This run uses the ASAP7 PDK with modified .lib files. The gates' delay, capacitance and power values were changed, so the results differ from those of the original ASAP7. The other PDK files (.lef, .gds, wire RC) are unchanged.

### src/rtl/irq_ctrl_pkg.sv
// Shared constants for the interrupt controller: register map, VEC/CTRL bit
// positions and the source-ID width.
package irq_ctrl_pkg;

  localparam int unsigned IDW = 5;

  typedef enum logic [1:0] {
    A_PEND = 2'd0,
    A_MASK = 2'd1,
    A_MODE = 2'd2,
    A_CTRL = 2'd3
  } reg_addr_e;

  localparam int unsigned ISV     = 31;
  localparam int unsigned CANDV   = 30;
  localparam int unsigned GIE_RD  = 16;
  localparam int unsigned CID_LSB = 8;
  localparam int unsigned GIE_WR  = 0;
  localparam int unsigned EOI_WR  = 1;

endpackage

### src/rtl/irq_ctrl_if.sv
// Word-addressed register bus shared with the timers on the same bridge.
interface irq_ctrl_if;
  logic [1:0]  add_i;
  logic        we_i;
  logic [31:0] dat_i;
  logic [31:0] dat_o;

  modport slave  (input  add_i, we_i, dat_i, output dat_o);
  modport master (output add_i, we_i, dat_i, input  dat_o);
endinterface

### src/rtl/irq_ctrl_prio_enc.sv
// Combinational priority encoder: lowest set request index wins.
module irq_prio_enc
  import irq_ctrl_pkg::*;
#(
  parameter int unsigned N_SRC = 6
) (
  input  logic [N_SRC-1:0] req_i,
  output logic [IDW-1:0]   id_o,
  output logic             valid_o
);

  // Scan downward so the final assignment is the lowest active index.
  always_comb begin
    id_o    = '0;
    valid_o = 1'b0;
    for (int unsigned i = N_SRC; i > 0; i--) begin
      if (req_i[i-1]) begin
        valid_o = 1'b1;
        id_o    = IDW'(i - 1);
      end
    end
  end

endmodule

### src/rtl/irq_ctrl.sv
// Interrupt controller: latches/masks/prioritises device IRQs and presents a
// single registered request plus in-service ID to CP0.
module irq_ctrl
  import irq_ctrl_pkg::*;
#(
  parameter int unsigned N_SRC = 6
) (
  input  logic             clk_i,
  input  logic             rst_i,
  irq_ctrl_if.slave        bus,
  input  logic [N_SRC-1:0] irq_i,
  input  logic             int_ack_i,
  input  logic             eoi_i,
  output logic             int_o,
  output logic [IDW-1:0]   int_id_o
);

  logic [N_SRC-1:0] pend_q, pend_d, mask_q, mask_d, mode_q, mode_d, irq_q;
  logic             gie_q, gie_d, isv_q, isv_d, int_q, int_d;
  logic [IDW-1:0]   isv_id_q, isv_id_d;

  logic [N_SRC-1:0] pend_v, w1c, ack_clr;
  logic [IDW-1:0]   cand_id;
  logic             cand_v, ack_fire, eoi, wr_pend, wr_ctrl;
  logic [31:0]      vec;

  // Edge-mode bits live in pend_q; level-mode bits are the registered line.
  always_comb pend_v = (pend_q & mode_q) | (irq_q & ~mode_q);

  irq_prio_enc #(.N_SRC(N_SRC)) u_prio (
    .req_i   (pend_v & mask_q),
    .id_o    (cand_id),
    .valid_o (cand_v)
  );

  always_comb begin
    wr_pend  = bus.we_i && (reg_addr_e'(bus.add_i) == A_PEND);
    wr_ctrl  = bus.we_i && (reg_addr_e'(bus.add_i) == A_CTRL);
    ack_fire = int_ack_i & int_q;
    eoi      = eoi_i | (wr_ctrl & bus.dat_i[EOI_WR]);
    w1c      = wr_pend ? bus.dat_i[N_SRC-1:0] : '0;
    ack_clr  = ack_fire ? (N_SRC'(1) << cand_id) : '0;

    pend_d   = mode_q & ((irq_i & ~irq_q) | (pend_q & ~w1c & ~ack_clr));
    mask_d   = mask_q;
    mode_d   = mode_q;
    gie_d    = gie_q;
    if (bus.we_i) begin
      case (reg_addr_e'(bus.add_i))
        A_MASK:  mask_d = bus.dat_i[N_SRC-1:0];
        A_MODE:  mode_d = bus.dat_i[N_SRC-1:0];
        A_CTRL:  gie_d  = bus.dat_i[GIE_WR];
        default: ;
      endcase
    end

    int_d    = gie_q & cand_v & ~isv_q & ~int_ack_i;
    isv_d    = ack_fire ? 1'b1 : (eoi ? 1'b0 : isv_q);
    isv_id_d = ack_fire ? cand_id : isv_id_q;
  end

  always_ff @(posedge clk_i or posedge rst_i) begin
    if (rst_i) begin
      pend_q   <= '0;
      mask_q   <= '0;
      mode_q   <= '0;
      irq_q    <= '0;
      gie_q    <= 1'b0;
      isv_q    <= 1'b0;
      isv_id_q <= '0;
      int_q    <= 1'b0;
    end else begin
      pend_q   <= pend_d;
      mask_q   <= mask_d;
      mode_q   <= mode_d;
      irq_q    <= irq_i;
      gie_q    <= gie_d;
      isv_q    <= isv_d;
      isv_id_q <= isv_id_d;
      int_q    <= int_d;
    end
  end

  always_comb begin
    vec                        = '0;
    vec[ISV]                   = isv_q;
    vec[CANDV]                 = cand_v;
    vec[GIE_RD]                = gie_q;
    vec[CID_LSB +: IDW]        = cand_id;
    vec[IDW-1:0]               = isv_id_q;
    case (reg_addr_e'(bus.add_i))
      A_PEND:  bus.dat_o = 32'(pend_v);
      A_MASK:  bus.dat_o = 32'(mask_q);
      A_MODE:  bus.dat_o = 32'(mode_q);
      default: bus.dat_o = vec;
    endcase
  end

  assign int_o    = int_q;
  assign int_id_o = isv_id_q;

endmodule

### src/flat_wrapper.sv
// flat-port wrapper written by rule: the top's interface ports become plain ports
module irq_ctrl_flat import irq_ctrl_pkg::*;
#(
  parameter int unsigned N_SRC = 6
)
  (clk_i, rst_i, irq_i, int_ack_i, eoi_i, int_o, int_id_o, bus_add_i, bus_we_i, bus_dat_i, bus_dat_o);
  irq_ctrl_if bus_i ();
  input  logic clk_i;
  input  logic rst_i;
  input  logic [N_SRC-1:0] irq_i;
  input  logic int_ack_i;
  input  logic eoi_i;
  output logic int_o;
  output logic [IDW-1:0] int_id_o;
  input wire logic [$bits(bus_i.add_i)-1:0] bus_add_i;
  input wire logic [$bits(bus_i.we_i)-1:0] bus_we_i;
  input wire logic [$bits(bus_i.dat_i)-1:0] bus_dat_i;
  output wire logic [$bits(bus_i.dat_o)-1:0] bus_dat_o;
  assign bus_i.add_i = bus_add_i;
  assign bus_i.we_i = bus_we_i;
  assign bus_i.dat_i = bus_dat_i;
  assign bus_dat_o = bus_i.dat_o;
  irq_ctrl #(.N_SRC(N_SRC)) u_core (.clk_i(clk_i), .rst_i(rst_i), .bus(bus_i), .irq_i(irq_i), .int_ack_i(int_ack_i), .eoi_i(eoi_i), .int_o(int_o), .int_id_o(int_id_o));
endmodule
### config.mk
export PLATFORM = asap7
export DESIGN_NAME = irq_ctrl_flat
export DESIGN_NICKNAME = d
export VERILOG_FILES = /design/src/rtl/irq_ctrl_pkg.sv /design/src/rtl/irq_ctrl_if.sv /design/src/rtl/irq_ctrl_prio_enc.sv /design/src/rtl/irq_ctrl.sv /design/src/flat_wrapper.sv
export SDC_FILE = /design/constraint.sdc
export NUM_CORES = 1
export LEC_CHECK = 0
export ABC_AREA = 1
export BUFFER_PORTS_ARGS = -buffer_cell BUFx2_ASAP7_75t_R
export CORE_ASPECT_RATIO = 1.2
export CORE_UTILIZATION = 40
export CORNER = TC
export CTS_BUF_LIST = BUFx8_ASAP7_75t_R BUFx16f_ASAP7_75t_R
export DETAILED_ROUTE_END_ITERATION = 16
export MAX_ROUTING_LAYER = M5
export PLACE_DENSITY_LB_ADDON = 0.1
export SLEW_MARGIN = 10
export SYNTH_ARGS = -nofsm -noshare
export SYNTH_HDL_FRONTEND = slang
export SYNTH_SLANG_ARGS = --single-unit
export TC_NLDM_LIB_FILES = /design/modified/asap7sc7p5t_AO_RVT_TT_nldm_211120.lib /design/modified/asap7sc7p5t_INVBUF_RVT_TT_nldm_220122.lib /design/modified/asap7sc7p5t_OA_RVT_TT_nldm_211120.lib /design/modified/asap7sc7p5t_SIMPLE_RVT_TT_nldm_211120.lib /design/modified/asap7sc7p5t_SEQ_RVT_TT_nldm_220123.lib
### constraint.sdc
# times in ps, capacitances in fF
create_clock -name clk_i -period 580 [get_ports clk_i]
set_clock_uncertainty 20 [all_clocks]
set_input_delay 87 -clock clk_i [delete_from_list [all_inputs] [get_ports clk_i]]
set_output_delay 87 -clock clk_i [all_outputs]
set_load 2 [all_outputs]
### asap7_excerpts/config.mk
# From asap7/config.mk (excerpt)
# A value set with ?= is a default, which the design's own settings replace.
export DONT_USE_CELLS          = *x1p*_ASAP7* *xp*_ASAP7*
export DONT_USE_CELLS          += SDF* ICG*
export PLACE_DENSITY ?= 0.60
export MIN_ROUTING_LAYER       ?= M2
export MIN_CLK_ROUTING_LAYER   ?= M4
export MAX_ROUTING_LAYER       ?= M7
### asap7_excerpts/tech.lef
# From asap7/lef/asap7_tech_1x_201209.lef (excerpt)
LAYER M1
  TYPE ROUTING ;
  DIRECTION VERTICAL ;
  PITCH 0.036 ;
  WIDTH 0.018 ;
END M1
LAYER M2
  TYPE ROUTING ;
  DIRECTION HORIZONTAL ;
  WIDTH 0.018 ;
  PITCH 0.045 0.036 ;
END M2
LAYER M3
  TYPE ROUTING ;
  DIRECTION VERTICAL ;
  PITCH 0.036 ;
  WIDTH 0.018 ;
END M3
LAYER M4
  TYPE ROUTING ;
  DIRECTION HORIZONTAL ;
  PITCH 0.048 ;
  WIDTH 0.024 ;
END M4
LAYER M5
  TYPE ROUTING ;
  DIRECTION VERTICAL ;
  PITCH 0.048 ;
  WIDTH 0.024 ;
END M5
LAYER M6
  TYPE ROUTING ;
  DIRECTION HORIZONTAL ;
  PITCH 0.064 ;
  WIDTH 0.032 ;
END M6
LAYER M7
  TYPE ROUTING ;
  DIRECTION VERTICAL ;
  PITCH 0.064 ;
  WIDTH 0.032 ;
  TYPE ROUTING ;
  DIRECTION VERTICAL ;
END M7
# From asap7/lef/asap7sc7p5t_28_R_1x_220121a.lef (excerpt)
SITE asap7sc7p5t
  CLASS CORE ;
  SIZE 0.054 BY 0.270 ;
END asap7sc7p5t
### asap7_excerpts/setRC.tcl
# From asap7/setRC.tcl (excerpt)
# Resistance in kohm and capacitance in fF, per um of wire. Final timing uses extracted values instead.
set_layer_rc -layer M2 -resistance 4.62311E-02 -capacitance 1.84542E-01
set_layer_rc -layer M3 -resistance 3.63251E-02 -capacitance 1.53955E-01
set_layer_rc -layer M4 -resistance 2.03083E-02 -capacitance 1.89434E-01
set_layer_rc -layer M5 -resistance 1.93005E-02 -capacitance 1.71593E-01
set_layer_rc -layer M6 -resistance 1.18619E-02 -capacitance 1.76146E-01
set_layer_rc -layer M7 -resistance 1.25311E-02 -capacitance 1.47030E-01
set_wire_rc -signal -resistance 3.23151E-02 -capacitance 1.73323E-01
set_wire_rc -clock -resistance 5.13971E-02 -capacitance 1.44549E-01
### asap7_excerpts/modified/cells.lib
/* modified .lib: these are not the original PDK's values */
/* An excerpt, not the whole library; the values are the modified ones that the flow read. It holds,
   for a selection of cell families, the type with the most instances after synthesis of the first
   run. Some cells of the worst setup path after layout of the first run are included. Delay tables
   are given for some arcs of that path, cut to the rows and columns near its slews and loads. The
   other tables are samples, cut to their first index points. Units and nominal conditions, the same
   in each file, are given once. Everything else is left out. */
/* /design/modified/asap7sc7p5t_AO_RVT_TT_nldm_211120.lib (modified) */
library (asap7sc7p5t_AO_RVT_TT_nldm_211120) {
  delay_model : table_lookup;
  capacitive_load_unit (1,ff);
  leakage_power_unit : "1pW";
  time_unit : "1ps";
  voltage_unit : "1V";
  nom_voltage : 0.7;
  lu_table_template (delay_template_7x7_x1) {
    variable_1 : input_net_transition;
    variable_2 : total_output_net_capacitance;
  }
  cell (AO21x1_ASAP7_75t_R) {
    area : 0.08748;
    leakage_power () {
      value : 126.186;
    }
    pin (Y) {
      direction : output;
      function : "(A1 * A2) + (B)";
      timing () {
        related_pin : "A1";
        timing_sense : positive_unate;
        timing_type : combinational;
        cell_rise (delay_template_7x7_x1) {
          index_1 ("5, 10, 20");
          index_2 ("0.72, 1.44, 2.88");
          values ( \
            "18.5114, 22.1447, 28.7467", \
            "19.7414, 23.3729, 29.9689", \
            "22.0008, 25.6362, 32.2456" \
          );
        }
      }
    }
    pin (A1) {
      direction : input;
      capacitance : 0.683911;
    }
    pin (A2) {
      direction : input;
      capacitance : 0.701125;
    }
    pin (B) {
      direction : input;
      capacitance : 0.702007;
    }
  }
}
/* /design/modified/asap7sc7p5t_INVBUF_RVT_TT_nldm_220122.lib (modified) */
library (asap7sc7p5t_INVBUF_RVT_TT_nldm_211120) {
  lu_table_template (delay_template_7x7_x1) {
    variable_1 : input_net_transition;
    variable_2 : total_output_net_capacitance;
  }
  power_lut_template (power_template_7x7_x1) {
    variable_1 : input_transition_time;
    variable_2 : total_output_net_capacitance;
  }
  cell (BUFx2_ASAP7_75t_R) {
    area : 0.0729;
    leakage_power () {
      value : 263.302;
    }
    pin (Y) {
      direction : output;
      function : "A";
      timing () {
        related_pin : "A";
        timing_sense : positive_unate;
        timing_type : combinational;
        cell_rise (delay_template_7x7_x1) {
          index_1 ("5, 10");
          index_2 ("1.44, 2.88, 5.76");
          values ( \
            "10.4549, 12.5018, 16.1903", \
            "11.5523, 13.5562, 17.3123" \
          );
        }
      }
      internal_power () {
        related_pin : "A";
        rise_power (power_template_7x7_x1) {
          index_1 ("5, 10, 20");
          index_2 ("1.44, 2.88, 5.76");
          values ( \
            "0.234621, 0.24584, 0.255972", \
            "0.2297, 0.239988, 0.251462", \
            "0.219457, 0.226025, 0.233392" \
          );
        }
      }
    }
    pin (A) {
      direction : input;
      capacitance : 0.507565;
    }
  }
  cell (INVx1_ASAP7_75t_R) {
    area : 0.04374;
    leakage_power () {
      value : 89.5279;
    }
    pin (Y) {
      direction : output;
      function : "!A";
      timing () {
        related_pin : "A";
        timing_sense : negative_unate;
        timing_type : combinational;
        cell_rise (delay_template_7x7_x1) {
          index_1 ("10, 20, 40");
          index_2 ("0.72, 1.44");
          values ( \
            "5.30661, 7.0857", \
            "7.07185, 9.31385", \
            "9.57084, 12.6261" \
          );
        }
      }
    }
    pin (A) {
      direction : input;
      capacitance : 0.725316;
    }
  }
}
/* /design/modified/asap7sc7p5t_OA_RVT_TT_nldm_211120.lib (modified) */
library (asap7sc7p5t_OA_RVT_TT_nldm_211120) {
  lu_table_template (delay_template_7x7_x1) {
    variable_1 : input_net_transition;
    variable_2 : total_output_net_capacitance;
  }
  cell (OA21x2_ASAP7_75t_R) {
    area : 0.10206;
    leakage_power () {
      value : 184.935;
    }
    pin (Y) {
      direction : output;
      function : "(A1 * B) + (A2 * B)";
      timing () {
        related_pin : "A1";
        timing_sense : positive_unate;
        timing_type : combinational;
        cell_rise (delay_template_7x7_x1) {
          index_1 ("5, 10");
          index_2 ("1.44, 2.88");
          values ( \
            "21.8763, 25.7012", \
            "23.4537, 27.276" \
          );
        }
      }
    }
    pin (A1) {
      direction : input;
      capacitance : 0.798745;
    }
    pin (A2) {
      direction : input;
      capacitance : 0.842243;
    }
    pin (B) {
      direction : input;
      capacitance : 0.824622;
    }
  }
}
/* /design/modified/asap7sc7p5t_SIMPLE_RVT_TT_nldm_211120.lib (modified) */
library (asap7sc7p5t_SIMPLE_RVT_TT_nldm_211120) {
  lu_table_template (delay_template_7x7_x1) {
    variable_1 : input_net_transition;
    variable_2 : total_output_net_capacitance;
  }
  power_lut_template (power_template_7x7_x1) {
    variable_1 : input_transition_time;
    variable_2 : total_output_net_capacitance;
  }
  cell (AND2x2_ASAP7_75t_R) {
    area : 0.08748;
    leakage_power () {
      value : 254.636;
    }
    pin (Y) {
      direction : output;
      function : "(A * B)";
      timing () {
        related_pin : "A";
        timing_sense : positive_unate;
        timing_type : combinational;
        cell_rise (delay_template_7x7_x1) {
          index_1 ("5, 10");
          index_2 ("1.44, 2.88, 5.76");
          values ( \
            "17.0708, 20.2186, 25.6877", \
            "18.1349, 21.2732, 26.7634" \
          );
        }
      }
    }
    pin (A) {
      direction : input;
      capacitance : 0.68149;
    }
    pin (B) {
      direction : input;
      capacitance : 0.742114;
    }
  }
  cell (NAND2x1_ASAP7_75t_R) {
    area : 0.08748;
    leakage_power () {
      value : 142.327;
    }
    pin (Y) {
      direction : output;
      function : "(!A) + (!B)";
      internal_power () {
        related_pin : "B";
        rise_power (power_template_7x7_x1) {
          index_1 ("5, 10");
          index_2 ("0.72, 1.44");
          values ( \
            "0.271453, 0.282251", \
            "0.260774, 0.269234" \
          );
        }
      }
    }
    pin (A) {
      direction : input;
      capacitance : 1.109;
    }
    pin (B) {
      direction : input;
      capacitance : 1.10917;
    }
  }
  cell (NAND2x2_ASAP7_75t_R) {
    area : 0.1458;
    pin (Y) {
      direction : output;
      function : "(!A) + (!B)";
      timing () {
        related_pin : "B";
        timing_sense : negative_unate;
        timing_type : combinational;
        cell_fall (delay_template_7x7_x1) {
          index_1 ("10, 20");
          index_2 ("5.76, 11.52");
          values ( \
            "10.1306, 15.8427", \
            "12.338, 17.9956" \
          );
        }
      }
    }
    pin (A) {
      direction : input;
      capacitance : 2.1527;
    }
    pin (B) {
      direction : input;
      capacitance : 2.28426;
    }
  }
  cell (OR3x1_ASAP7_75t_R) {
    area : 0.08748;
    leakage_power () {
      value : 195.597;
    }
    pin (Y) {
      direction : output;
      function : "(A) + (B) + (C)";
      timing () {
        related_pin : "A";
        timing_sense : positive_unate;
        timing_type : combinational;
        cell_fall (delay_template_7x7_x1) {
          index_1 ("5, 10, 20");
          index_2 ("0.72, 1.44");
          values ( \
            "24.2011, 27.58", \
            "25.1785, 28.5584", \
            "27.8765, 31.2483" \
          );
        }
      }
    }
    pin (A) {
      direction : input;
      capacitance : 0.544188;
    }
    pin (B) {
      direction : input;
      capacitance : 0.508817;
    }
    pin (C) {
      direction : input;
      capacitance : 0.50908;
    }
  }
  cell (TIEHIx1_ASAP7_75t_R) {
    area : 0.04374;
    leakage_power () {
      value : 1.70982;
    }
    pin (H) {
      direction : output;
      function : "1";
    }
  }
}
/* /design/modified/asap7sc7p5t_SEQ_RVT_TT_nldm_220123.lib (modified) */
library (asap7sc7p5t_SEQ_RVT_TT_nldm_220123) {
  lu_table_template (delay_template_7x7) {
    variable_1 : input_net_transition;
    variable_2 : total_output_net_capacitance;
  }
  power_lut_template (passive_power_template_7x1) {
    variable_1 : input_transition_time;
  }
  cell (DFFASRHQNx1_ASAP7_75t_R) {
    area : 0.37908;
    leakage_power () {
      value : 354.923;
    }
    pin (QN) {
      direction : output;
      function : "IQN";
      timing () {
        related_pin : "CLK";
        timing_sense : non_unate;
        timing_type : rising_edge;
        cell_fall (delay_template_7x7) {
          index_1 ("5, 10, 20");
          index_2 ("2.88, 5.76, 11.52");
          values ( \
            "51.0842, 61.2904, 77.7176", \
            "52.3985, 62.6046, 79.0354", \
            "54.9527, 65.1607, 81.5928" \
          );
        }
      }
    }
    pin (CLK) {
      direction : input;
      capacitance : 0.536963;
      internal_power () {
        when : "(!D * !RESETN * !SETN * !QN)";
        rise_power (passive_power_template_7x1) {
          index_1 ("5, 10");
          values ( \
            "0.339108, 0.335417" \
          );
        }
      }
    }
    pin (D) {
      direction : input;
      capacitance : 0.651548;
    }
    pin (RESETN) {
      direction : input;
      capacitance : 0.858156;
    }
    pin (SETN) {
      direction : input;
      capacitance : 1.25216;
    }
    ff (IQN,IQNN) {
      clear : "!SETN";
      clocked_on : "CLK";
      next_state : "!D";
      preset : "!RESETN";
    }
  }
}
# results with the modified .lib
# [Cells and area after synthesis of the first run, for the excerpt's cell types]
[synth_cell_usage] cell_type="NAND2x1" count=55 area_um2=4.811
[synth_cell_usage] cell_type="INVx1" count=38 area_um2=1.662
[synth_cell_usage] cell_type="DFFASRHQNx1" count=30 area_um2=11.372
[synth_cell_usage] cell_type="BUFx2" count=26 area_um2=1.895
[synth_cell_usage] cell_type="OR3x1" count=15 area_um2=1.312
[synth_cell_usage] cell_type="OA21x2" count=14 area_um2=1.429
[synth_cell_usage] cell_type="NAND2x2" count=11 area_um2=1.604
[synth_cell_usage] cell_type="AO21x1" count=11 area_um2=0.962
[synth_cell_usage] cell_type="AND2x2" count=3 area_um2=0.262
[synth_cell_usage] cell_type="TIEHIx1" count=1 area_um2=0.044
[synth_cell_usage] cell_type="other types (12)" count=48 area_um2=5.730
[synth_cell_usage] cell_type="all cells" count=252 area_um2=31.085

# [Slew, load and delay along the final worst setup path of the first run]
# Loads are pin plus wire capacitance. Wire resistance can move a delay away from a plain table lookup.
[layout_path_start] path_type="register to output" launch_clock_arrival_ps=28.2
[layout_arcs] cell_type="DFFASRHQNx1" arc="CLK -> QN" edges="rise -> fall" wire_delay_in_ps=0.0 input_slew_ps=9.4 fanout=4 output_load_fF=6.76 cell_delay_ps=64.9 out_arrival_ps=93.1
[layout_arcs] cell_type="NAND2x2" arc="A -> Y" edges="fall -> rise" wire_delay_in_ps=0.9 input_slew_ps=49.7 fanout=2 output_load_fF=3.58 cell_delay_ps=20.2 out_arrival_ps=114.2
[layout_arcs] cell_type="NAND3x2" arc="C -> Y" edges="rise -> fall" wire_delay_in_ps=0.3 input_slew_ps=21.6 fanout=2 output_load_fF=2.60 cell_delay_ps=9.7 out_arrival_ps=124.2
[layout_arcs] cell_type="INVx2" arc="A -> Y" edges="fall -> rise" wire_delay_in_ps=0.2 input_slew_ps=11.0 fanout=1 output_load_fF=1.14 cell_delay_ps=4.8 out_arrival_ps=129.2
[layout_arcs] cell_type="NAND2x1" arc="B -> Y" edges="rise -> fall" wire_delay_in_ps=0.1 input_slew_ps=4.9 fanout=1 output_load_fF=1.16 cell_delay_ps=5.4 out_arrival_ps=134.6
[layout_arcs] cell_type="NAND2x1" arc="B -> Y" edges="fall -> rise" wire_delay_in_ps=0.1 input_slew_ps=8.7 fanout=1 output_load_fF=1.19 cell_delay_ps=8.0 out_arrival_ps=142.8
[layout_arcs] cell_type="NAND2x1" arc="B -> Y" edges="rise -> fall" wire_delay_in_ps=0.1 input_slew_ps=12.3 fanout=1 output_load_fF=1.47 cell_delay_ps=7.5 out_arrival_ps=150.4
[layout_arcs] cell_type="NAND2x1" arc="B -> Y" edges="fall -> rise" wire_delay_in_ps=0.2 input_slew_ps=9.6 fanout=1 output_load_fF=2.34 cell_delay_ps=11.4 out_arrival_ps=162.0
[layout_arcs] cell_type="NAND2x2" arc="B -> Y" edges="rise -> fall" wire_delay_in_ps=0.2 input_slew_ps=18.9 fanout=4 output_load_fF=6.81 cell_delay_ps=12.8 out_arrival_ps=175.0
[layout_arcs] cell_type="OR3x1" arc="A -> Y" edges="fall -> fall" wire_delay_in_ps=0.8 input_slew_ps=18.7 fanout=1 output_load_fF=1.23 cell_delay_ps=29.8 out_arrival_ps=205.6
[layout_arcs] cell_type="INVx1" arc="A -> Y" edges="fall -> rise" wire_delay_in_ps=0.2 input_slew_ps=14.8 fanout=1 output_load_fF=0.55 cell_delay_ps=5.7 out_arrival_ps=211.5
[layout_arcs] cell_type="BUFx2" arc="A -> Y" edges="rise -> rise" wire_delay_in_ps=0.0 input_slew_ps=5.9 fanout=1 output_load_fF=2.10 cell_delay_ps=11.5 out_arrival_ps=223.0
[layout_path_end] arrival_ps=223.2 required_ps=473.0 slack_ps=249.8

# results with the modified .lib
==> flow_metrics.py, run 1 <==
metrics = {
    "outcome": {
        "outcome": "completed",
    },
    "detailed_routing": {
        "antenna_left": 0,
        "drc": 0,
        "vias": 2077,
        "drt-initial-drc-count": 35,
        "wl_um": 586,
        "drtPass1Iterations": 2,
        "wl_m4_um": 33,
        "via_per_inst": 5.37,
        "wire_per_inst_um": 1.51,
        "wl_m2_um": 232,
        "wl_m3_um": 288,
    },
    "timing": {
        "tns_ps": 0,
        "worst_slew_pin_slew_ps": 181,
        "drv_slew": 0,
        "rsz0062_at_grt": "false",
        "report.final.hold_viol_count": 0,
        "timing.hold.ws_ps": 36.6,
        "clock.fmax_ghz": 3.03,
        "min_period_ps": 330,
        "min_period_over_period_pct": 56.9,
        "final-setup-viol-count": 0,
        "slew_headroom_pct": 43.4,
    },
    "clock_network": {
        "cts-root-buf": "BUFx8",
        "clockBufferDepth": 2,
        "post-cts-setup-buffer-count": 0,
        "clk_pin_slew_ps": 9,
        "htree_levels": 2,
        "cts_inserted_buffers": 5,
        "cts_hold_buffers": 0,
        "cts-resized-gates": 0,
        "clkLatencyLatePin_ps": 28,
        "cts_tree": "done",
        "cts.sinks": 30,
    },
    "synth": {
        "synth_area_um2": 31.1,
        "ys_types": 22,
        "ys_ff_latch": 30,
        "ys_seq_area_share_pct": 36.6,
        "yosys_warnings": 1,
        "synth_area_per_cell_um2": 0.123,
        "syn_inst": 252,
    },
    "worst_setup_path": {
        "crit_type": "flop to output port",
        "r2r_slack_ps": 350,
        "worst_setup_path_end_kind": "output port",
        "path_delay_family": "simple AND/OR/NAND/NOR gates",
        "slowest_stage": "DFFASRHQNx1",
        "cp_num_buf_inv": 3,
        "cp.required_ps": 473,
        "r2r-start": "u_core.mode_q[5]$_DFFE_PP0P_",
        "crit_arrival_ps": 223,
        "crit_fanout": 4,
        "cp_slowest_stage_delay_ps": 65,
        "crit_start": "u_core.mode_q[5]$_DFFE_PP0P_",
        "start_kind": "flop",
        "rr_endpoint": "u_core.pend_q[1]$_DFF_PP0_",
        "rr_worst_depth": 15,
        "cp_cell_sequence": "NAND2x2, NAND3x2, INVx2, NAND2x1, NAND2x1, NAND2x1, NAND2x1, NAND2x2, OR3x1, INVx1, BUFx2",
        "timing.critical_path.mode_cell": "NAND2x1",
    },
    "floorplan": {
        "io_pins": 83,
        "coreArea_um2": 75.5,
        "die_w_um": 10.0,
        "die_area_um2": 117,
        "initial_core_util_pct": 41.2,
        "rows": 35,
        "die_y_um": 11.7,
    },
    "finish": {
        "area_growth_pct": 18.9,
        "nFillCells": 463,
        "drive_gt1_share_pct": 30.0,
        "antenna_cells": 0,
        "finalNetCount": 361,
    },
    "worst_hold_path": {
        "hold_path_depth": 2,
        "hp-class": "flop to flop",
        "min_from": "u_core.irq_q[3]$_DFF_PP0_",
        "holdPathEnd": "u_core.pend_q[3]$_DFF_PP0_",
    },
    "global_routing": {
        "grt_pass1_vias": 2064,
        "grt_pass1_wl_um": 958,
        "grt_max_degree": 31,
        "track_usage_pct": 8.51,
        "gr-total-overflow": 0,
    },
    "placement": {
        "hpwlAfterDp_um": 457,
        "routabilityCongestion": 0.539,
        "port_buffers": 34,
    },
    "power": {
        "ir_drop_mv": 1.61,
        "power.leakage_nw": 34.4,
        "p_per_area_nw_per_um2": 7980,
    },
    "flow_run": {
        "drv_cap": 0,
    },
}
==> Yosys cell counts <==
master	n	area share (%)
NAND2x1	55	15
TIELOx1	1	0.14
OA21x2	14	4.6
AO221x1	3	1.4
AO21x1	11	3.1
OR4x1	1	0.33
BUFx3	1	0.28
OAI21x1	3	1.1
INVx4	2	0.56
INVx3	2	0.47
OR3x1	15	4.2
NAND3x2	5	4.7
INVx1	38	5.3
BUFx2	26	6.1
INVx2	16	3.0
NAND2x2	11	5.2
TIEHIx1	1	0.14
DFFASRHQNx1	30	37
OR2x2	1	0.28
NAND3x1	9	4.6
AO32x1	4	1.5
AND2x2	3	0.84
==> worst min-delay path: stages (launching register included) <==
cell and delay, ps:
DFFASRHQNx1 47, NAND3x1 14, NAND2x1 6
==> logic make-up after synthesis <==
group	count (synthesis)	synth area share [%]
AOI/OAI and AO/OA	35	11.7
buffers and inverters	85	15.8
and+or+nand+nor	100	35.6
other	2	0.281
DFF	30	36.6
==> layout make-up <==
class                      instances  area [µm²]  share of cell area, %
multi-input combinational        135        14.7                   39.8
sequential                        30        11.4                   30.8
inverter                          58        2.92                   7.89
timing repair buffer              34        2.48                   6.71
tie                               52        2.27                   6.15
tap                               70        2.04                   5.52
clock buffer                       6        1.05                   2.84
clock inverter                     2       0.102                  0.276
==> worst max path at each step <==
stage                         to  slack [ps]  depth (start not counted)
floorplan           bus_dat_o[2]         285                          6
global placement    bus_dat_o[3]         256                          8
detailed placement  bus_dat_o[3]         256                          8
CTS                 bus_dat_o[8]         251                         11
global route        bus_dat_o[8]         242                         12
finish              bus_dat_o[8]         250                         11
==> state kept, by name (all words and copies together), names as in the netlist <==
name / cells
u_core.int_id_o: 3
u_core.gie_q: 1
u_core.mode_q: 6
u_core.irq_q: 6
u_core.isv_q: 1
u_core.int_o: 1
u_core.mask_q: 6
u_core.pend_q: 6
==> layer usage <==
layer | track usage [%] | part of all wire, % | vias to the layer above
M2 | 14.2 | 40 | 1122
M3 | 13.2 | 49 | 97
M5 | 2.47 | 5.5 | 0
M1 | - | - | 819
M4 | 1.94 | 5.6 | 39
M7 | - | 0 | -
M6 | - | 0 | 0
==> stage by stage <==
| step | util (%) | setup slack, ps | instances | total power, W | area [µm²] |
|---|---|---|---|---|---|
| 6_report | 48.9 | 250 | 387 | 0.000295 | 37.0 |
| 2_1_floorplan | - | 285 | 302 | 0.000207 | 33.3 |
| 4_1_cts | 48.9 | 251 | 387 | 0.000297 | 37.0 |
| 3_5_place_dp | 47.4 | 256 | 379 | 0.000223 | 35.8 |
| 3_3_place_gp | 47.4 | 256 | 379 | 0.000223 | 35.8 |
| 5_1_grt | 48.9 | 242 | 387 | 0.000304 | 37.0 |
==> cell usage in the layout, fill, tap and decap left out, drive strengths merged <==
cell type	count
AND2	3
AO21	11
AO221	3
AO32	4
BUF	40
DFFASRHQN	30
INV	60
NAND2	66
NAND3	14
OA21	14
OAI21	3
OR2	1
OR3	15
OR4	1
TIEHI	30
TIELO	22
==> power breakdown <==
group          switching, W  internal, W
sequential        0.0000122    0.0000857
clock             0.0000240    0.0000490
combinational     0.0000650    0.0000590
total              0.000101     0.000194
No activity file was read; power rests on OpenSTA's default activity.
==> run 2, diff against run 1 <==
==> constraint.sdc (replaced) <==
# times in ps, capacitances in fF
create_clock -name clk_i -period 340 [get_ports clk_i]
set_clock_uncertainty 20 [all_clocks]
set_input_delay 51 -clock clk_i [delete_from_list [all_inputs] [get_ports clk_i]]
set_output_delay 51 -clock clk_i [all_outputs]
set_load 2 [all_outputs]
# results with the modified .lib
==> run 2 against run 1 <==
Against the previous run: via count down 1.7%; critical path depth unchanged; worst setup slack worse by 200 ps; wire length up 0.51%; largest power group unchanged; highest routed layer unchanged.
==> flow_metrics.py, run 2 (synthesis gave the netlist of run 1 again) <==
metrics = {
    "clock_network": {
        "cts.sinks": 30,
        "cts_inserted_buffers": 5,
        "cts-resized-gates": 0,
        "clk_pin_slew_ps": 10,
        "clockBufferDepth": 2,
        "htree_levels": 2,
        "clkLatencyLatePin_ps": 29,
        "cts_tree": "done",
        "cts_hold_buffers": 0,
        "post-cts-setup-buffer-count": 0,
        "cts-root-buf": "BUFx8",
    },
    "timing": {
        "drv_slew": 0,
        "final-setup-viol-count": 0,
        "min_period_ps": 292,
        "clock.fmax_ghz": 3.43,
        "worst_slew_pin_slew_ps": 181,
        "min_period_over_period_pct": 85.8,
        "rsz0062_at_grt": "false",
        "slew_headroom_pct": 43.4,
        "tns_ps": 0,
        "report.final.hold_viol_count": 0,
    },
    "finish": {
        "area_growth_pct": 18.9,
        "instances_no_fill": 387,
        "drive_gt1_share_pct": 30.0,
        "finalNetCount": 361,
        "mostFrequentLayoutCells": "NAND2x1, INVx1, BUFx2, DFFASRHQNx1, TIEHIx1",
        "final_common_cell": "NAND2x1",
        "antenna_cells": 0,
        "finish.instance_area_um2": 37.0,
    },
    "global_routing": {
        "track_usage_pct": 8.47,
        "grt_max_degree": 31,
        "grt_pass1_wl_um": 949,
        "grt_pass1_vias": 2069,
        "gr-total-overflow": 0,
    },
    "floorplan": {
        "io_pins": 83,
        "die_w_um": 10.0,
        "rows": 35,
        "die_area_um2": 117,
        "initial_core_util_pct": 41.2,
        "die_y_um": 11.7,
        "coreArea_um2": 75.5,
    },
    "detailed_routing": {
        "wire_per_inst_um": 1.52,
        "antenna_left": 0,
        "drtPass1Iterations": 2,
        "via_per_inst": 5.27,
        "drc": 0,
        "drt-initial-drc-count": 39,
        "vias": 2041,
        "wl_um": 589,
    },
    "power": {
        "power.leakage_nw": 34.4,
        "finalPower_w": 0.000502,
        "p_per_area_nw_per_um2": 13600,
        "ir_drop_mv": 3.13,
    },
    "worst_setup_path": {
        "crit_arrival_ps": 221,
        "start_kind": "flop",
        "r2r_slack_ps": 110,
        "crit_fanout": 4,
        "crit_type": "flop to output port",
        "timing.critical_path.mode_cell": "NAND2x1",
        "cp_slowest_stage_delay_ps": 65,
        "slowest_stage": "DFFASRHQNx1",
        "cp_cell_sequence": "NAND2x2, NAND3x2, INVx2, NAND2x1, NAND2x1, NAND2x1, NAND2x1, NAND2x2, OR3x1, INVx1, BUFx2",
        "worst_setup_path_end_kind": "output port",
        "cp.required_ps": 269,
    },
    "placement": {
        "routabilityCongestion": 0.540,
        "port_buffers": 34,
        "hpwlAfterDp_um": 452,
        "placedCellCount": 379,
        "post_dp_cell_area_um2": 35.8,
    },
    "outcome": {
        "outcome": "completed",
    },
    "worst_hold_path": {
        "hp-class": "input port to flop",
    },
    "flow_run": {
        "drv_cap": 0,
    },
}
-- run 2: cell counts in the layout (fill, tap and decap cells not counted) --
No cell type changed its count.
-- run 2: path summary, 6_finish.rpt --
path / start / end / depth (start not counted)
max: u_core.mode_q[5]$_DFFE_PP0P_ / bus_dat_o[8] / 11
min: irq_i[2] / u_core.irq_q[2]$_DFF_PP0_ / 1
max reg2reg: u_core.mode_q[5]$_DFFE_PP0P_ / u_core.pend_q[5]$_DFF_PP0_ / 15
min reg2reg: u_core.irq_q[3]$_DFF_PP0_ / u_core.pend_q[3]$_DFF_PP0_ / 2
max in group asynchronous: rst_i / u_core.int_o$_DFF_PP0_ / 2
min in group asynchronous: rst_i / u_core.mask_q[5]$_DFFE_PP0P_ / 2
-- run 2: critical path: cells and delay by family (launching register included) --
kind,cells,cell delay [ps]
and+or+nand+nor,8,103
DFF,1,65
buffers and inverters,3,22
-- run 2: where the power goes --
group	total (W)	internal [W]	switching, W
Sequential	0.000167	0.000146	0.0000208
Clock	0.000125	0.0000835	0.0000411
Combinational	0.000211	0.000101	0.000110
-- run 2: final cells by class --
type	count	area [µm²]
tie cells	52	2.27
clock inverters	2	0.102
fillers	456	38.6
multi-input cells	135	14.7
clock buffers	6	1.05
inverters	58	2.92
flip-flops and latches	30	11.4
repair buffers	34	2.48
well taps	70	2.04
-- run 2: per-stage QoR --
step	setup slack, ps	hold WS (ps)	utilization (%)
floorplan	94.8	23.1	-
global placement	78.1	33.7	47.4
detailed placement	78.5	33.8	47.4
CTS	47.8	3.19	48.9
global route	38.6	2.63	48.9
finish	48.2	2.78	48.9
-- run 2: per-layer routing --
layer / global-route usage [%] / vias up / wire (µm) / part of all wire (%)
M7: - / - / 0 / 0
M6: - / 0 / 0 / 0
M5: 2.69 / 0 / 36 / 6.1
M4: 1.87 / 40 / 32 / 5.4
M3: 13.4 / 95 / 286 / 49
M2: 13.7 / 1087 / 233 / 40
M1: - / 819 / - / -
